--- config.mk ---
export PLATFORM = ihp-sg13g2
export DESIGN_NAME = add_sub_pipe_flat
export DESIGN_NICKNAME = d
export VERILOG_FILES = /design/src/rtl/add_sub_pipe_if.sv /design/src/rtl/add_sub_pipe.sv /design/src/flat_wrapper.sv
export SDC_FILE = /design/constraint.sdc
export NUM_CORES = 1
export LEC_CHECK = 0
export ABC_CLOCK_PERIOD_IN_PS = 10040
export BUFFER_PORTS_ARGS = -buffer_cell sg13g2_buf_2
export CAP_MARGIN = 10
export CELL_PAD_IN_SITES_DETAIL_PLACEMENT = 0
export CELL_PAD_IN_SITES_GLOBAL_PLACEMENT = 1
export CORE_ASPECT_RATIO = 0.9
export CORE_MARGIN = 22
export CORE_UTILIZATION = 49
export CTS_CLUSTER_DIAMETER = 200
export CTS_CLUSTER_SIZE = 5
export DETAILED_ROUTE_END_ITERATION = 8
export PLACE_DENSITY_LB_ADDON = 0.2
export SLEW_MARGIN = 20
export SYNTH_ARGS = -nofsm -noshare
export SYNTH_HDL_FRONTEND = slang
export SYNTH_SLANG_ARGS = --single-unit
--- constraint.sdc ---
create_clock -name clk -period 10.04 [get_ports clk]
set_input_delay 2.51 -clock clk [delete_from_list [all_inputs] [get_ports clk]]
set_output_delay 2.51 -clock clk [all_outputs]
set_load 0.1 [all_outputs]
--- src/rtl/add_sub_pipe_if.sv ---
// Valid/ready bundle between the operand issue logic, add_sub_pipe and the ALU result mux.
// The master drives operations and accepts results; the slave is the pipelined adder.
interface add_sub_pipe_if #(
    parameter int WIDTH = 64,
    parameter int TAG_W = 4
);
    logic             in_valid;
    logic             in_ready;
    logic [WIDTH-1:0] in_a;
    logic [WIDTH-1:0] in_b;
    logic [1:0]       in_op;
    logic             in_cin;
    logic [TAG_W-1:0] in_tag;

    logic             out_valid;
    logic             out_ready;
    logic [WIDTH-1:0] out_sum;
    logic             out_cout;
    logic             out_ovf;
    logic             out_zero;
    logic [TAG_W-1:0] out_tag;

    modport master (
        output in_valid, in_a, in_b, in_op, in_cin, in_tag, out_ready,
        input  in_ready, out_valid, out_sum, out_cout, out_ovf, out_zero, out_tag
    );

    modport slave (
        input  in_valid, in_a, in_b, in_op, in_cin, in_tag, out_ready,
        output in_ready, out_valid, out_sum, out_cout, out_ovf, out_zero, out_tag
    );
endinterface

--- src/rtl/add_sub_pipe.sv ---
// Pipelined add / sub / add-with-carry: the carry chain is cut into SEG-bit segments,
// one segment resolves per stage, and the whole pipe advances or holds as a unit.
module add_sub_pipe #(
    parameter int WIDTH = 64,
    parameter int SEG   = 16,
    parameter int TAG_W = 4
) (
    input  logic          clk,
    input  logic          rst,
    add_sub_pipe_if.slave io
);
    localparam int STAGES = WIDTH / SEG;
    localparam int LAST   = STAGES - 1;

    if (WIDTH % SEG != 0) begin : g_bad_seg
        $error("add_sub_pipe: WIDTH must be a multiple of SEG");
    end

    logic             enable;
    logic             xfer;
    logic [WIDTH-1:0] b_eff;
    logic             c0;

    // Stage registers; index k holds the state after segment k has resolved.
    logic [STAGES-1:0] vld_q, vld_d;
    logic [STAGES-1:0] cy_q, cy_d;
    logic [WIDTH-1:0]  a_q [STAGES];
    logic [WIDTH-1:0]  a_d [STAGES];
    logic [WIDTH-1:0]  b_q [STAGES];
    logic [WIDTH-1:0]  b_d [STAGES];
    logic [WIDTH-1:0]  s_q [STAGES];
    logic [WIDTH-1:0]  s_d [STAGES];
    logic [TAG_W-1:0]  tag_q [STAGES];
    logic [TAG_W-1:0]  tag_d [STAGES];
    logic              ovf_q, ovf_d;
    logic              zero_q, zero_d;

    // What each stage sees on its input side, and the segment it resolves.
    logic [STAGES-1:0] src_vld;
    logic [STAGES-1:0] src_cy;
    logic [WIDTH-1:0]  src_a [STAGES];
    logic [WIDTH-1:0]  src_b [STAGES];
    logic [WIDTH-1:0]  src_s [STAGES];
    logic [TAG_W-1:0]  src_tag [STAGES];
    logic [SEG:0]      seg_res [STAGES];
    logic [WIDTH-1:0]  fin_sum;

    assign enable      = !vld_q[LAST] || io.out_ready;
    assign xfer        = io.in_valid && enable;
    assign io.in_ready = enable;

    // Subtraction is A + ~B + 1; the reserved opcode falls through to plain add.
    always_comb begin
        b_eff = io.in_b;
        c0    = 1'b0;
        case (io.in_op)
            2'b01: begin
                b_eff = ~io.in_b;
                c0    = 1'b1;
            end
            2'b10:   c0 = io.in_cin;
            default: c0 = 1'b0;
        endcase
    end

    for (genvar gi = 0; gi < STAGES; gi++) begin : g_stage
        if (gi == 0) begin : g_head
            assign src_vld[gi] = xfer;
            assign src_cy[gi]  = c0;
            assign src_a[gi]   = io.in_a;
            assign src_b[gi]   = b_eff;
            assign src_s[gi]   = '0;
            assign src_tag[gi] = io.in_tag;
        end else begin : g_body
            assign src_vld[gi] = vld_q[gi-1];
            assign src_cy[gi]  = cy_q[gi-1];
            assign src_a[gi]   = a_q[gi-1];
            assign src_b[gi]   = b_q[gi-1];
            assign src_s[gi]   = s_q[gi-1];
            assign src_tag[gi] = tag_q[gi-1];
        end

        assign seg_res[gi] = {1'b0, src_a[gi][gi*SEG +: SEG]}
                           + {1'b0, src_b[gi][gi*SEG +: SEG]}
                           + {{SEG{1'b0}}, src_cy[gi]};
    end

    always_comb begin
        fin_sum                    = src_s[LAST];
        fin_sum[LAST*SEG +: SEG]   = seg_res[LAST][SEG-1:0];

        vld_d  = vld_q;
        cy_d   = cy_q;
        ovf_d  = ovf_q;
        zero_d = zero_q;
        for (int k = 0; k < STAGES; k++) begin
            a_d[k]   = a_q[k];
            b_d[k]   = b_q[k];
            s_d[k]   = s_q[k];
            tag_d[k] = tag_q[k];
        end

        // Bubbles shift with their (don't-care) data; the pipe never compacts.
        if (enable) begin
            for (int k = 0; k < STAGES; k++) begin
                vld_d[k]              = src_vld[k];
                cy_d[k]               = seg_res[k][SEG];
                a_d[k]                = src_a[k];
                b_d[k]                = src_b[k];
                tag_d[k]              = src_tag[k];
                s_d[k]                = src_s[k];
                s_d[k][k*SEG +: SEG]  = seg_res[k][SEG-1:0];
            end
            ovf_d  = (src_a[LAST][WIDTH-1] == src_b[LAST][WIDTH-1])
                  && (fin_sum[WIDTH-1] != src_a[LAST][WIDTH-1]);
            zero_d = (fin_sum == '0);
        end
    end

    always_ff @(posedge clk or posedge rst) begin
        if (rst) begin
            vld_q  <= '0;
            cy_q   <= '0;
            ovf_q  <= 1'b0;
            zero_q <= 1'b0;
            for (int k = 0; k < STAGES; k++) begin
                a_q[k]   <= '0;
                b_q[k]   <= '0;
                s_q[k]   <= '0;
                tag_q[k] <= '0;
            end
        end else begin
            vld_q  <= vld_d;
            cy_q   <= cy_d;
            ovf_q  <= ovf_d;
            zero_q <= zero_d;
            for (int k = 0; k < STAGES; k++) begin
                a_q[k]   <= a_d[k];
                b_q[k]   <= b_d[k];
                s_q[k]   <= s_d[k];
                tag_q[k] <= tag_d[k];
            end
        end
    end

    assign io.out_valid = vld_q[LAST];
    assign io.out_sum   = s_q[LAST];
    assign io.out_cout  = cy_q[LAST];
    assign io.out_ovf   = ovf_q;
    assign io.out_zero  = zero_q;
    assign io.out_tag   = tag_q[LAST];

endmodule

--- src/flat_wrapper.sv ---
// flat-port wrapper written by rule: the top's interface ports become plain ports
module add_sub_pipe_flat 
#(
    parameter int WIDTH = 64,
    parameter int SEG   = 16,
    parameter int TAG_W = 4
)
  (clk, rst, io_in_valid, io_in_a, io_in_b, io_in_op, io_in_cin, io_in_tag, io_out_ready, io_in_ready, io_out_valid, io_out_sum, io_out_cout, io_out_ovf, io_out_zero, io_out_tag);
  add_sub_pipe_if #(.WIDTH(WIDTH), .TAG_W(TAG_W)) io_i ();
  input  logic clk;
  input  logic rst;
  input wire logic [$bits(io_i.in_valid)-1:0] io_in_valid;
  input wire logic [$bits(io_i.in_a)-1:0] io_in_a;
  input wire logic [$bits(io_i.in_b)-1:0] io_in_b;
  input wire logic [$bits(io_i.in_op)-1:0] io_in_op;
  input wire logic [$bits(io_i.in_cin)-1:0] io_in_cin;
  input wire logic [$bits(io_i.in_tag)-1:0] io_in_tag;
  input wire logic [$bits(io_i.out_ready)-1:0] io_out_ready;
  output wire logic [$bits(io_i.in_ready)-1:0] io_in_ready;
  output wire logic [$bits(io_i.out_valid)-1:0] io_out_valid;
  output wire logic [$bits(io_i.out_sum)-1:0] io_out_sum;
  output wire logic [$bits(io_i.out_cout)-1:0] io_out_cout;
  output wire logic [$bits(io_i.out_ovf)-1:0] io_out_ovf;
  output wire logic [$bits(io_i.out_zero)-1:0] io_out_zero;
  output wire logic [$bits(io_i.out_tag)-1:0] io_out_tag;
  assign io_i.in_valid = io_in_valid;
  assign io_i.in_a = io_in_a;
  assign io_i.in_b = io_in_b;
  assign io_i.in_op = io_in_op;
  assign io_i.in_cin = io_in_cin;
  assign io_i.in_tag = io_in_tag;
  assign io_i.out_ready = io_out_ready;
  assign io_in_ready = io_i.in_ready;
  assign io_out_valid = io_i.out_valid;
  assign io_out_sum = io_i.out_sum;
  assign io_out_cout = io_i.out_cout;
  assign io_out_ovf = io_i.out_ovf;
  assign io_out_zero = io_i.out_zero;
  assign io_out_tag = io_i.out_tag;
  add_sub_pipe #(.WIDTH(WIDTH), .SEG(SEG), .TAG_W(TAG_W)) u_core (.clk(clk), .rst(rst), .io(io_i));
endmodule
==> results of run 1 <==
[per-layer routing]
layer,vias to the layer above,routed length [um]
Metal1,6841,-
Metal5,-,0
Metal4,0,396
Metal3,73,27800
Metal2,5640,31200
[through the flow]
stage               cells  instance area, um2  hold WS, ns  util (%)  worst slack (ns)
floorplan            1836               34800        0.260         -             0.961
global placement     1958               35600        0.271      50.9              4.37
detailed placement   1958               35600        0.275      50.9              4.34
CTS                  2056               40000        0.282      57.2              4.34
global route         2056               40000        0.292      57.2              4.29
finish               2056               40000        0.277      57.2              4.38
[cell families after synthesis]
logic type / count (synthesis) / synth area share [%]
XOR/XNOR: 190 / 7.92
AO/OA/AOI/OAI: 292 / 8.17
buffers and inverters: 288 / 7.14
AND/OR/NAND/NOR: 438 / 10.6
multiplexers: 250 / 13.0
flip-flops: 378 / 53.2
[worst min path at each step]
stage / depth (start not counted) / slack (ns) / startpoint / end
floorplan: 2 / 0.26 / u_core.io.out_sum[58] / u_core.io.out_sum[58]
global placement: 2 / 0.27 / u_core.b_q[251] / u_core.b_q[251]
detailed placement: 2 / 0.28 / u_core.a_q[189] / u_core.a_q[125]
CTS: 2 / 0.28 / u_core.a_q[189] / u_core.a_q[125]
global route: 1 / 0.29 / u_core.vld_q[2] / u_core.vld_q[3]
finish: 2 / 0.28 / u_core.s_q[149] / u_core.s_q[149]
[power breakdown]
group          switching [mW]  internal [mW]
combinational            1.18          0.817
clock                   0.549           1.40
sequential              0.326           2.95
total                    2.06           5.16
[worst reg2reg max path: cells and delay by family (launching register included)]
family	cells	stage delay, ns
AOI/OAI and AO/OA	11	1.88
DFF	1	0.21
and+or+nand+nor	4	0.59
[Yosys cell counts (6+ instances only)]
master | number | area share, %
nor2b_1 | 14 | 0.36
nor2_1 | 98 | 2.0
nor4_1 | 18 | 0.56
inv_1 | 38 | 0.59
and3_1 | 6 | 0.22
buf_8 | 16 | 1.1
dfrbpq_1 | 378 | 53
xor2_1 | 34 | 1.4
o21ai_1 | 148 | 3.9
nand3_1 | 27 | 0.70
or3_1 | 7 | 0.26
mux2_1 | 248 | 13
and2_1 | 20 | 0.52
nor3_1 | 20 | 0.52
a21o_1 | 18 | 0.66
nand4_1 | 15 | 0.47
a22oi_1 | 16 | 0.50
xnor2_1 | 156 | 6.5
buf_1 | 217 | 4.5
a221oi_1 | 16 | 0.67
buf_4 | 12 | 0.50
nand2_1 | 164 | 3.4
a21oi_1 | 91 | 2.4
nand2b_1 | 20 | 0.52
or2_1 | 15 | 0.39
[registers in the layout, indices dropped and copies added (netlist names)]
name and cells:
u_core.fin_sum 48, u_core.vld_q 4, u_core.a_q 96, u_core.src_tag 12
u_core.io.out_sum 64, u_core.io.out_tag 4, u_core.io.out_ovf 1, u_core.io.out_zero 1
u_core.cy_q 4, u_core.b_q 96, u_core.s_q 48
[final cells by class]
type | count | share of cell area (%)
clock buffer | 97 | 11.0
multi-input combinational | 1170 | 34.5
inverter | 38 | 0.517
sequential | 378 | 46.2
timing repair buffer | 372 | 7.70
clock inverter | 1 | 0.0181
==> flow_summary.ini, run 1 <==
[floorplan]
core_area_um2 = 70100
io_pins = 212
start_util_pct = 49.7
die_w_um = 325
die_height_um = 297
std_cell_rows = 66
n_tap_cell = 0
die_area_um2 = 96500

[run]
maxCapViolCount = 0

[clock_tree]
cts.htree.levels = 4
clock_latency_ns = 0.31
numCtsBuffers = 93
post-cts-setup-buffers = 0
clock_path_buffers = 3
clk_pin_slew_ns = 0.02
cts_tree = done
cts.sinks = 378
cts_resized = 0
hold_buffers = 0
cts_root_buf = buf_16

[critical_path]
max_stage_delay_ns = 0.23
cp-end-kind = output port
rr_endpoint = u_core.cy_q[3]
crit_arrival_ns = 3.15
crit_family = buffers and inverters
startpoint = io_out_ready
worst-path-stages = 4
crit_chain = buf_2 -> nor2b_1 -> inv_1 -> buf_2
path_buf_inv = 3
ff2ff_path_depth = 15
required_ns = 7.53
cp_common_cell = buf_2
start_kind = primary input
r2r_slack_ns = 7.24
r2r_start = u_core.b_q[112]
critPathKind = in -> out
slowest_stage = buf_2
crit_end = io_in_ready
crit_fanout = 5

[yosys]
synth_nets = 1975
synth_seq_cells = 378
syn_area_um2 = 34800
ys_types = 35
syn-instance-count = 1836
ys_warn_count = 1
synth_area_per_cell_um2 = 19.0
synthFlopType = dfrbpq_1
ys_seq_area_share_pct = 53.2

[grt]
use_metal3_pct = 13.8
antenna_found_initial = 0
grt_util_metal2_pct = 18.6
grt_max_degree = 17
grt_pass1_vias = 13800
groute.usage.overall_pct = 7.99
use_metal4_pct = 0
grt_overflow_total = 0
grt_pass1_wl_um = 92800
busiest_layer = Metal2

[sta]
fmax_mhz = 177
skew_ns = 0.00678
tightest_slew_ns = 0.608
min_period_ns = 5.66
grt_setup_unrepaired = false
hold_viol = 0
setup_violations = 0
drv_fanout = 1
slew_headroom_pct = 75.7
slew_viol_final = 0
setup-tns-final_ns = 0
period_share_pct = 56.3

[status]
violations = max-fanout violations
status = finished with violations

[finish]
layout.nets = 2192
layout_common_cells = dfrbpq_1, mux2_1, buf_2
nFillCells = 3542
final_common_cell = dfrbpq_1
drive_gt1_share_pct = 15.5
n_antenna_cell = 0
register_area_um2 = 18500
multi_input_area_um2 = 13800
area_delta_synth_final_pct = 15.0

[route]
detail-route-antenna-nets = 0
route.detailed.drc = 0
drt_iter0_drc = 456
routedWlPerCell_um = 28.9
wirelength_um = 59500
viasPerCell = 6.11
firstDrtPassIters = 4
vias = 12600

[place]
gp_congestion = 0.535
dp_hpwl_um = 45800
port_buffers = 211

[power_and_ir_drop]
power_density_nw_per_um2 = 180
ir_drop_mv = 2.98
finalPower_mw = 7.22
p_leak_nw = 2200

[worst_hold_path]
hold_path.class = reg -> reg
No activity file was read; power rests on OpenSTA's default activity.
==> inputs of run 2 (changes only) <==
- ABC_CLOCK_PERIOD_IN_PS: 10040 -> 5700
- clock period: 10.04 -> 5.7 ns (I/O delays scaled with it)
==> flow_summary.ini, run 2 (synthesis gave the netlist of run 1 again) <==
[power_and_ir_drop]
ir_drop_mv = 6.22
p_leak_nw = 2200
power_density_nw_per_um2 = 317
finalPower_mw = 12.7
p_sw_mw = 3.59
pwr-share-seq_pct = 45.5
p_clk_share_pct = 27.0
power_frac_comb_pct = 27.6
netSwitchingFraction_pct = 28.3
p_int_mw = 9.09

[sta]
min_period_ns = 4.08
slew_viol_final = 0
skew_ns = 0.0134
hold_viol = 0
slew_headroom_pct = 82.4
period_share_pct = 71.7
tightest_slew_ns = 0.441
fmax_mhz = 245
setup-tns-final_ns = 0
grt_setup_unrepaired = false
drv_fanout = 1
setup_violations = 0
fin_ws_ns = 1.62

[place]
gp_congestion = 0.534
place_worst_setup_slack_ns = 1.30
dp_hpwl_um = 45200
port_buffers = 211

[critical_path]
crit_chain = buf_2 -> nor2b_1 -> buf_1 -> a21oi_2 -> a221oi_1 -> nor4_2 -> o21ai_1 -> a221oi_1 -> a22oi_1 -> nor3_2 -> o21ai_1 -> o21ai_1 -> nand4_1 -> o21ai_1 -> a221oi_1 -> a221oi_1 -> a22oi_1
required_ns = 5.88
cp-end-kind = flop
start_kind = primary input
critPathKind = in -> reg
crit_fanout = 8
crit_arrival_ns = 4.26
slowest_stage = nand4_1
max_stage_delay_ns = 0.29

[run]
maxCapViolCount = 0

[clock_tree]
clk_pin_slew_ns = 0.02
cts_tree = done
cts_resized = 0
post-cts-setup-buffers = 0
clock_latency_ns = 0.32
cts.sinks = 378
numCtsBuffers = 93
cts.htree.levels = 4
hold_buffers = 0
clock_path_buffers = 3
cts_root_buf = buf_16

[status]
status = finished with violations
violations = max-fanout violations

[grt]
grt_pass1_vias = 13800
groute.usage.overall_pct = 7.90
grt_max_degree = 17
grt_pass1_wl_um = 92100
antenna_found_initial = 0
grt_overflow_total = 0

[floorplan]
io_pins = 212
die_area_um2 = 96500
die_height_um = 297
std_cell_rows = 66
die_w_um = 325
start_util_pct = 49.7
n_tap_cell = 0
core_area_um2 = 70100

[finish]
n_antenna_cell = 0
drive_gt1_share_pct = 15.5
layout_common_cells = dfrbpq_1, mux2_1, buf_2
area_delta_synth_final_pct = 14.9
nFillCells = 3542
final_common_cell = dfrbpq_1
fin_util_pct = 57.2
layout.nets = 2191

[route]
wirelength_um = 58700
viasPerCell = 6.18
drt_iter0_drc = 497
routedWlPerCell_um = 28.6
firstDrtPassIters = 4
route.detailed.drc = 0
vias = 12700
detail-route-antenna-nets = 0

[worst_hold_path]
hold_path.class = reg -> reg
-- run 2: metrics by stage --
stage / cell area (um2) / std cells / hold slack (ns)
finish: 40000 / 2055 / 0.280
global route: 40000 / 2055 / 0.264
CTS: 40000 / 2055 / 0.254
detailed placement: 35600 / 1957 / 0.272
global placement: 35600 / 1957 / 0.270
floorplan: 34800 / 1836 / 0.260
-- run 2: worst max-delay path, delay by kind of cell --
kind,cells,cell delay (ns)
AO/OA/AOI/OAI,11,1.78
buffers and inverters,2,0.23
AND/OR/NAND/NOR,4,0.82
-- run 2: worst paths after layout --
path | start | to | slack [ns] | cells after the start
setup reg to reg | u_core.b_q[112] | u_core.cy_q[3] | 2.99 | 15
hold reg to reg | u_core.s_q[153] | u_core.s_q[153] | 0.28 | 2
min in group asynchronous | rst | u_core.b_q[171] | 1.39 | 2
hold / removal | u_core.s_q[153] | u_core.s_q[153] | 0.28 | 2
setup / recovery | io_in_op[0] | u_core.cy_q[0] | 1.62 | 17
max in group asynchronous | rst | u_core.b_q[211] | 3.11 | 7
-- run 2: area by class of cell --
cell class	instances	area [um2]	area share, %
repair buffers	371	3080	7.68
flip-flops and latches	378	18500	46.2
inverters	38	209	0.521
multi-input cells	1170	13800	34.5
clock inverters	1	7.26	0.0181
clock buffers	97	4400	11.0
-- run 2: per-layer routing --
metal,vias up,track usage (%),wire length [um]
Metal5,-,0,7
Metal4,2,0,323
Metal3,92,13.6,27600
Metal2,5746,18.5,30900
Metal1,6852,-,-
-- run 2: power groups by stage --
stage / combinational (mW) / sequential [mW] / clock (mW)
6_report: 3.50 / 5.77 / 3.42
3_3_place_gp: 3.47 / 5.78 / 0
4_1_cts: 3.53 / 5.79 / 3.45
3_5_place_dp: 3.51 / 5.80 / 0
2_1_floorplan: 3.12 / 5.59 / 0
5_1_grt: 3.80 / 5.88 / 3.56
==> inputs of run 3 (changes only) <==
- ABC_CLOCK_PERIOD_IN_PS: 5700 -> 3500
- CORE_UTILIZATION: 49 -> 44
- clock period: 5.7 -> 3.5 ns (I/O delays scaled with it)
==> flow_summary.ini, run 3 (synthesis gave the netlist of run 1 again) <==
[status]
status = finished with violations
violations = max-fanout violations

[sta]
period_share_pct = 91.5
slew_viol_final = 0
hold_viol = 0
grt_setup_unrepaired = false
setup_violations = 0
tightest_slew_ns = 0.567
fin_ws_ns = 0.297
min_period_ns = 3.20
slew_headroom_pct = 77.4
whs_ns = 0.278
fmax_mhz = 312
drv_fanout = 1
setup-tns-final_ns = 0
skew_ns = 0.00566

[floorplan]
io_pins = 212
core_area_um2 = 78400
die_w_um = 341
die_area_um2 = 106000
std_cell_rows = 70
start_util_pct = 44.5
die_height_um = 311
n_tap_cell = 0

[power_and_ir_drop]
p_sw_mw = 5.86
p_clk_share_pct = 27.0
power_frac_comb_pct = 27.6
p_int_mw = 14.8
netSwitchingFraction_pct = 28.4
power_density_nw_per_um2 = 515
p_leak_nw = 2720
ir_drop_mv = 9.71
pwr-share-seq_pct = 45.5

[grt]
groute.usage.overall_pct = 7.48
grt_max_degree = 17
grt_pass1_vias = 13900
grt_pass1_wl_um = 95000
grt_overflow_total = 0
antenna_found_initial = 0

[finish]
area_delta_synth_final_pct = 15.3
register_area_um2 = 18500
multi_input_area_um2 = 13800
fin_util_pct = 51.3
n_antenna_cell = 0
nFillCells = 4185
layout_common_cells = dfrbpq_1, mux2_1, buf_2
layout.nets = 2205
final_common_cell = dfrbpq_1
drive_gt1_share_pct = 15.7
final_cell_area_um2 = 40200

[route]
routedWlPerCell_um = 29.3
viasPerCell = 6.12
vias = 12700
metal2_length_um = 31300
drt_iter0_drc = 488
firstDrtPassIters = 4
detail-route-antenna-nets = 0
wirelength_um = 60600
route.detailed.drc = 0
wl_metal4_um = 261
wl_metal3_um = 29100

[clock_tree]
clock_path_buffers = 3
clock_latency_ns = 0.32
cts_resized = 0
cts_tree = done
hold_buffers = 0
cts.htree.levels = 4
clk_pin_slew_ns = 0.02
cts.sinks = 378
numCtsBuffers = 93
cts_root_buf = buf_16

[critical_path]
start_kind = primary input
critPathKind = in -> reg
crit_fanout = 4
cp-end-kind = flop
required_ns = 3.68
crit_arrival_ns = 3.39

[place]
gp_congestion = 0.538
dp_hpwl_um = 47100
post_dp_cell_area_um2 = 35700
place_worst_setup_slack_ns = -0.0936
port_buffers = 211

[run]
maxCapViolCount = 0

[worst_hold_path]
hold_path.class = reg -> reg
[run 3: cell count changes in the layout (fill, tap and decap cells not counted), sizes merged]
cell	previous run	this run
buf	468	482
[run 3: per-layer routing]
| layer | GRT usage (%) | vias up | share of wire [%] |
|---|---|---|---|
| Metal3 | 13.1 | 78 | 48 |
| Metal2 | 17.2 | 5696 | 52 |
| Metal5 | 0 | - | 0 |
| Metal4 | 0 | 0 | 0.43 |
| Metal1 | - | 6895 | - |
[run 3: area by class of cell]
| cell class | instances | share of cell area, % |
|---|---|---|
| clock buffers | 97 | 11.0 |
| flip-flops and latches | 378 | 46.1 |
| clock inverters | 1 | 0.0181 |
| repair buffers | 385 | 7.96 |
| multi-input cells | 1170 | 34.4 |
| inverters | 38 | 0.529 |
[run 3: timing repair]
| action | 4_1_cts | 5_1_grt |
|---|---|---|
| hold endpoints to repair | 0 | 0 |
| setup buffers | 0 | 1 |
| setup endpoints to repair | 0 | 1 |
[run 3: through the flow]
step	power, mW	instances
6_report	20.7	2069
5_1_grt	21.6	2069
3_3_place_gp	15.1	1970
4_1_cts	20.8	2068
3_5_place_dp	15.2	1970
2_1_floorplan	14.1	1836
[run 3: critical path, cell delays in order]
cell      delay, ns
buf_2          0.07
and2_1         0.07
o21ai_1        0.20
a221oi_1       0.18
nor4_2         0.19
buf_1          0.14
nor2_1         0.05
a221oi_1       0.26
a22oi_1        0.16
nor3_2         0.18
o21ai_1        0.16
o21ai_1        0.13
nand4_1        0.14
buf_4          0.11
o21ai_1        0.08
a221oi_1       0.13
a221oi_1       0.18
a22oi_1        0.07
[run 3: power by group through the flow]
stage / combinational (mW) / clock, mW / sequential (mW)
final: 5.70 / 5.58 / 9.40
after global routing: 6.20 / 5.80 / 9.59
after global placement: 5.68 / 0 / 9.43
after floorplan: 5.09 / 0 / 9.06
after detailed placement: 5.74 / 0 / 9.46
after CTS: 5.76 / 5.63 / 9.44
[run 3: path summary, 6_finish.rpt]
kind,cells after the start,slack [ns],start,end
setup reg to reg,15,0.81,u_core.cy_q[2],u_core.cy_q[3]
setup / recovery,18,0.30,io_in_a[0],u_core.cy_q[0]
hold / removal,2,0.28,u_core.a_q[187],u_core.a_q[123]
min in group asynchronous,2,0.83,rst,u_core.a_q[230]
max in group asynchronous,6,1.75,rst,u_core.fin_sum[26]
hold reg to reg,2,0.28,u_core.a_q[187],u_core.a_q[123]
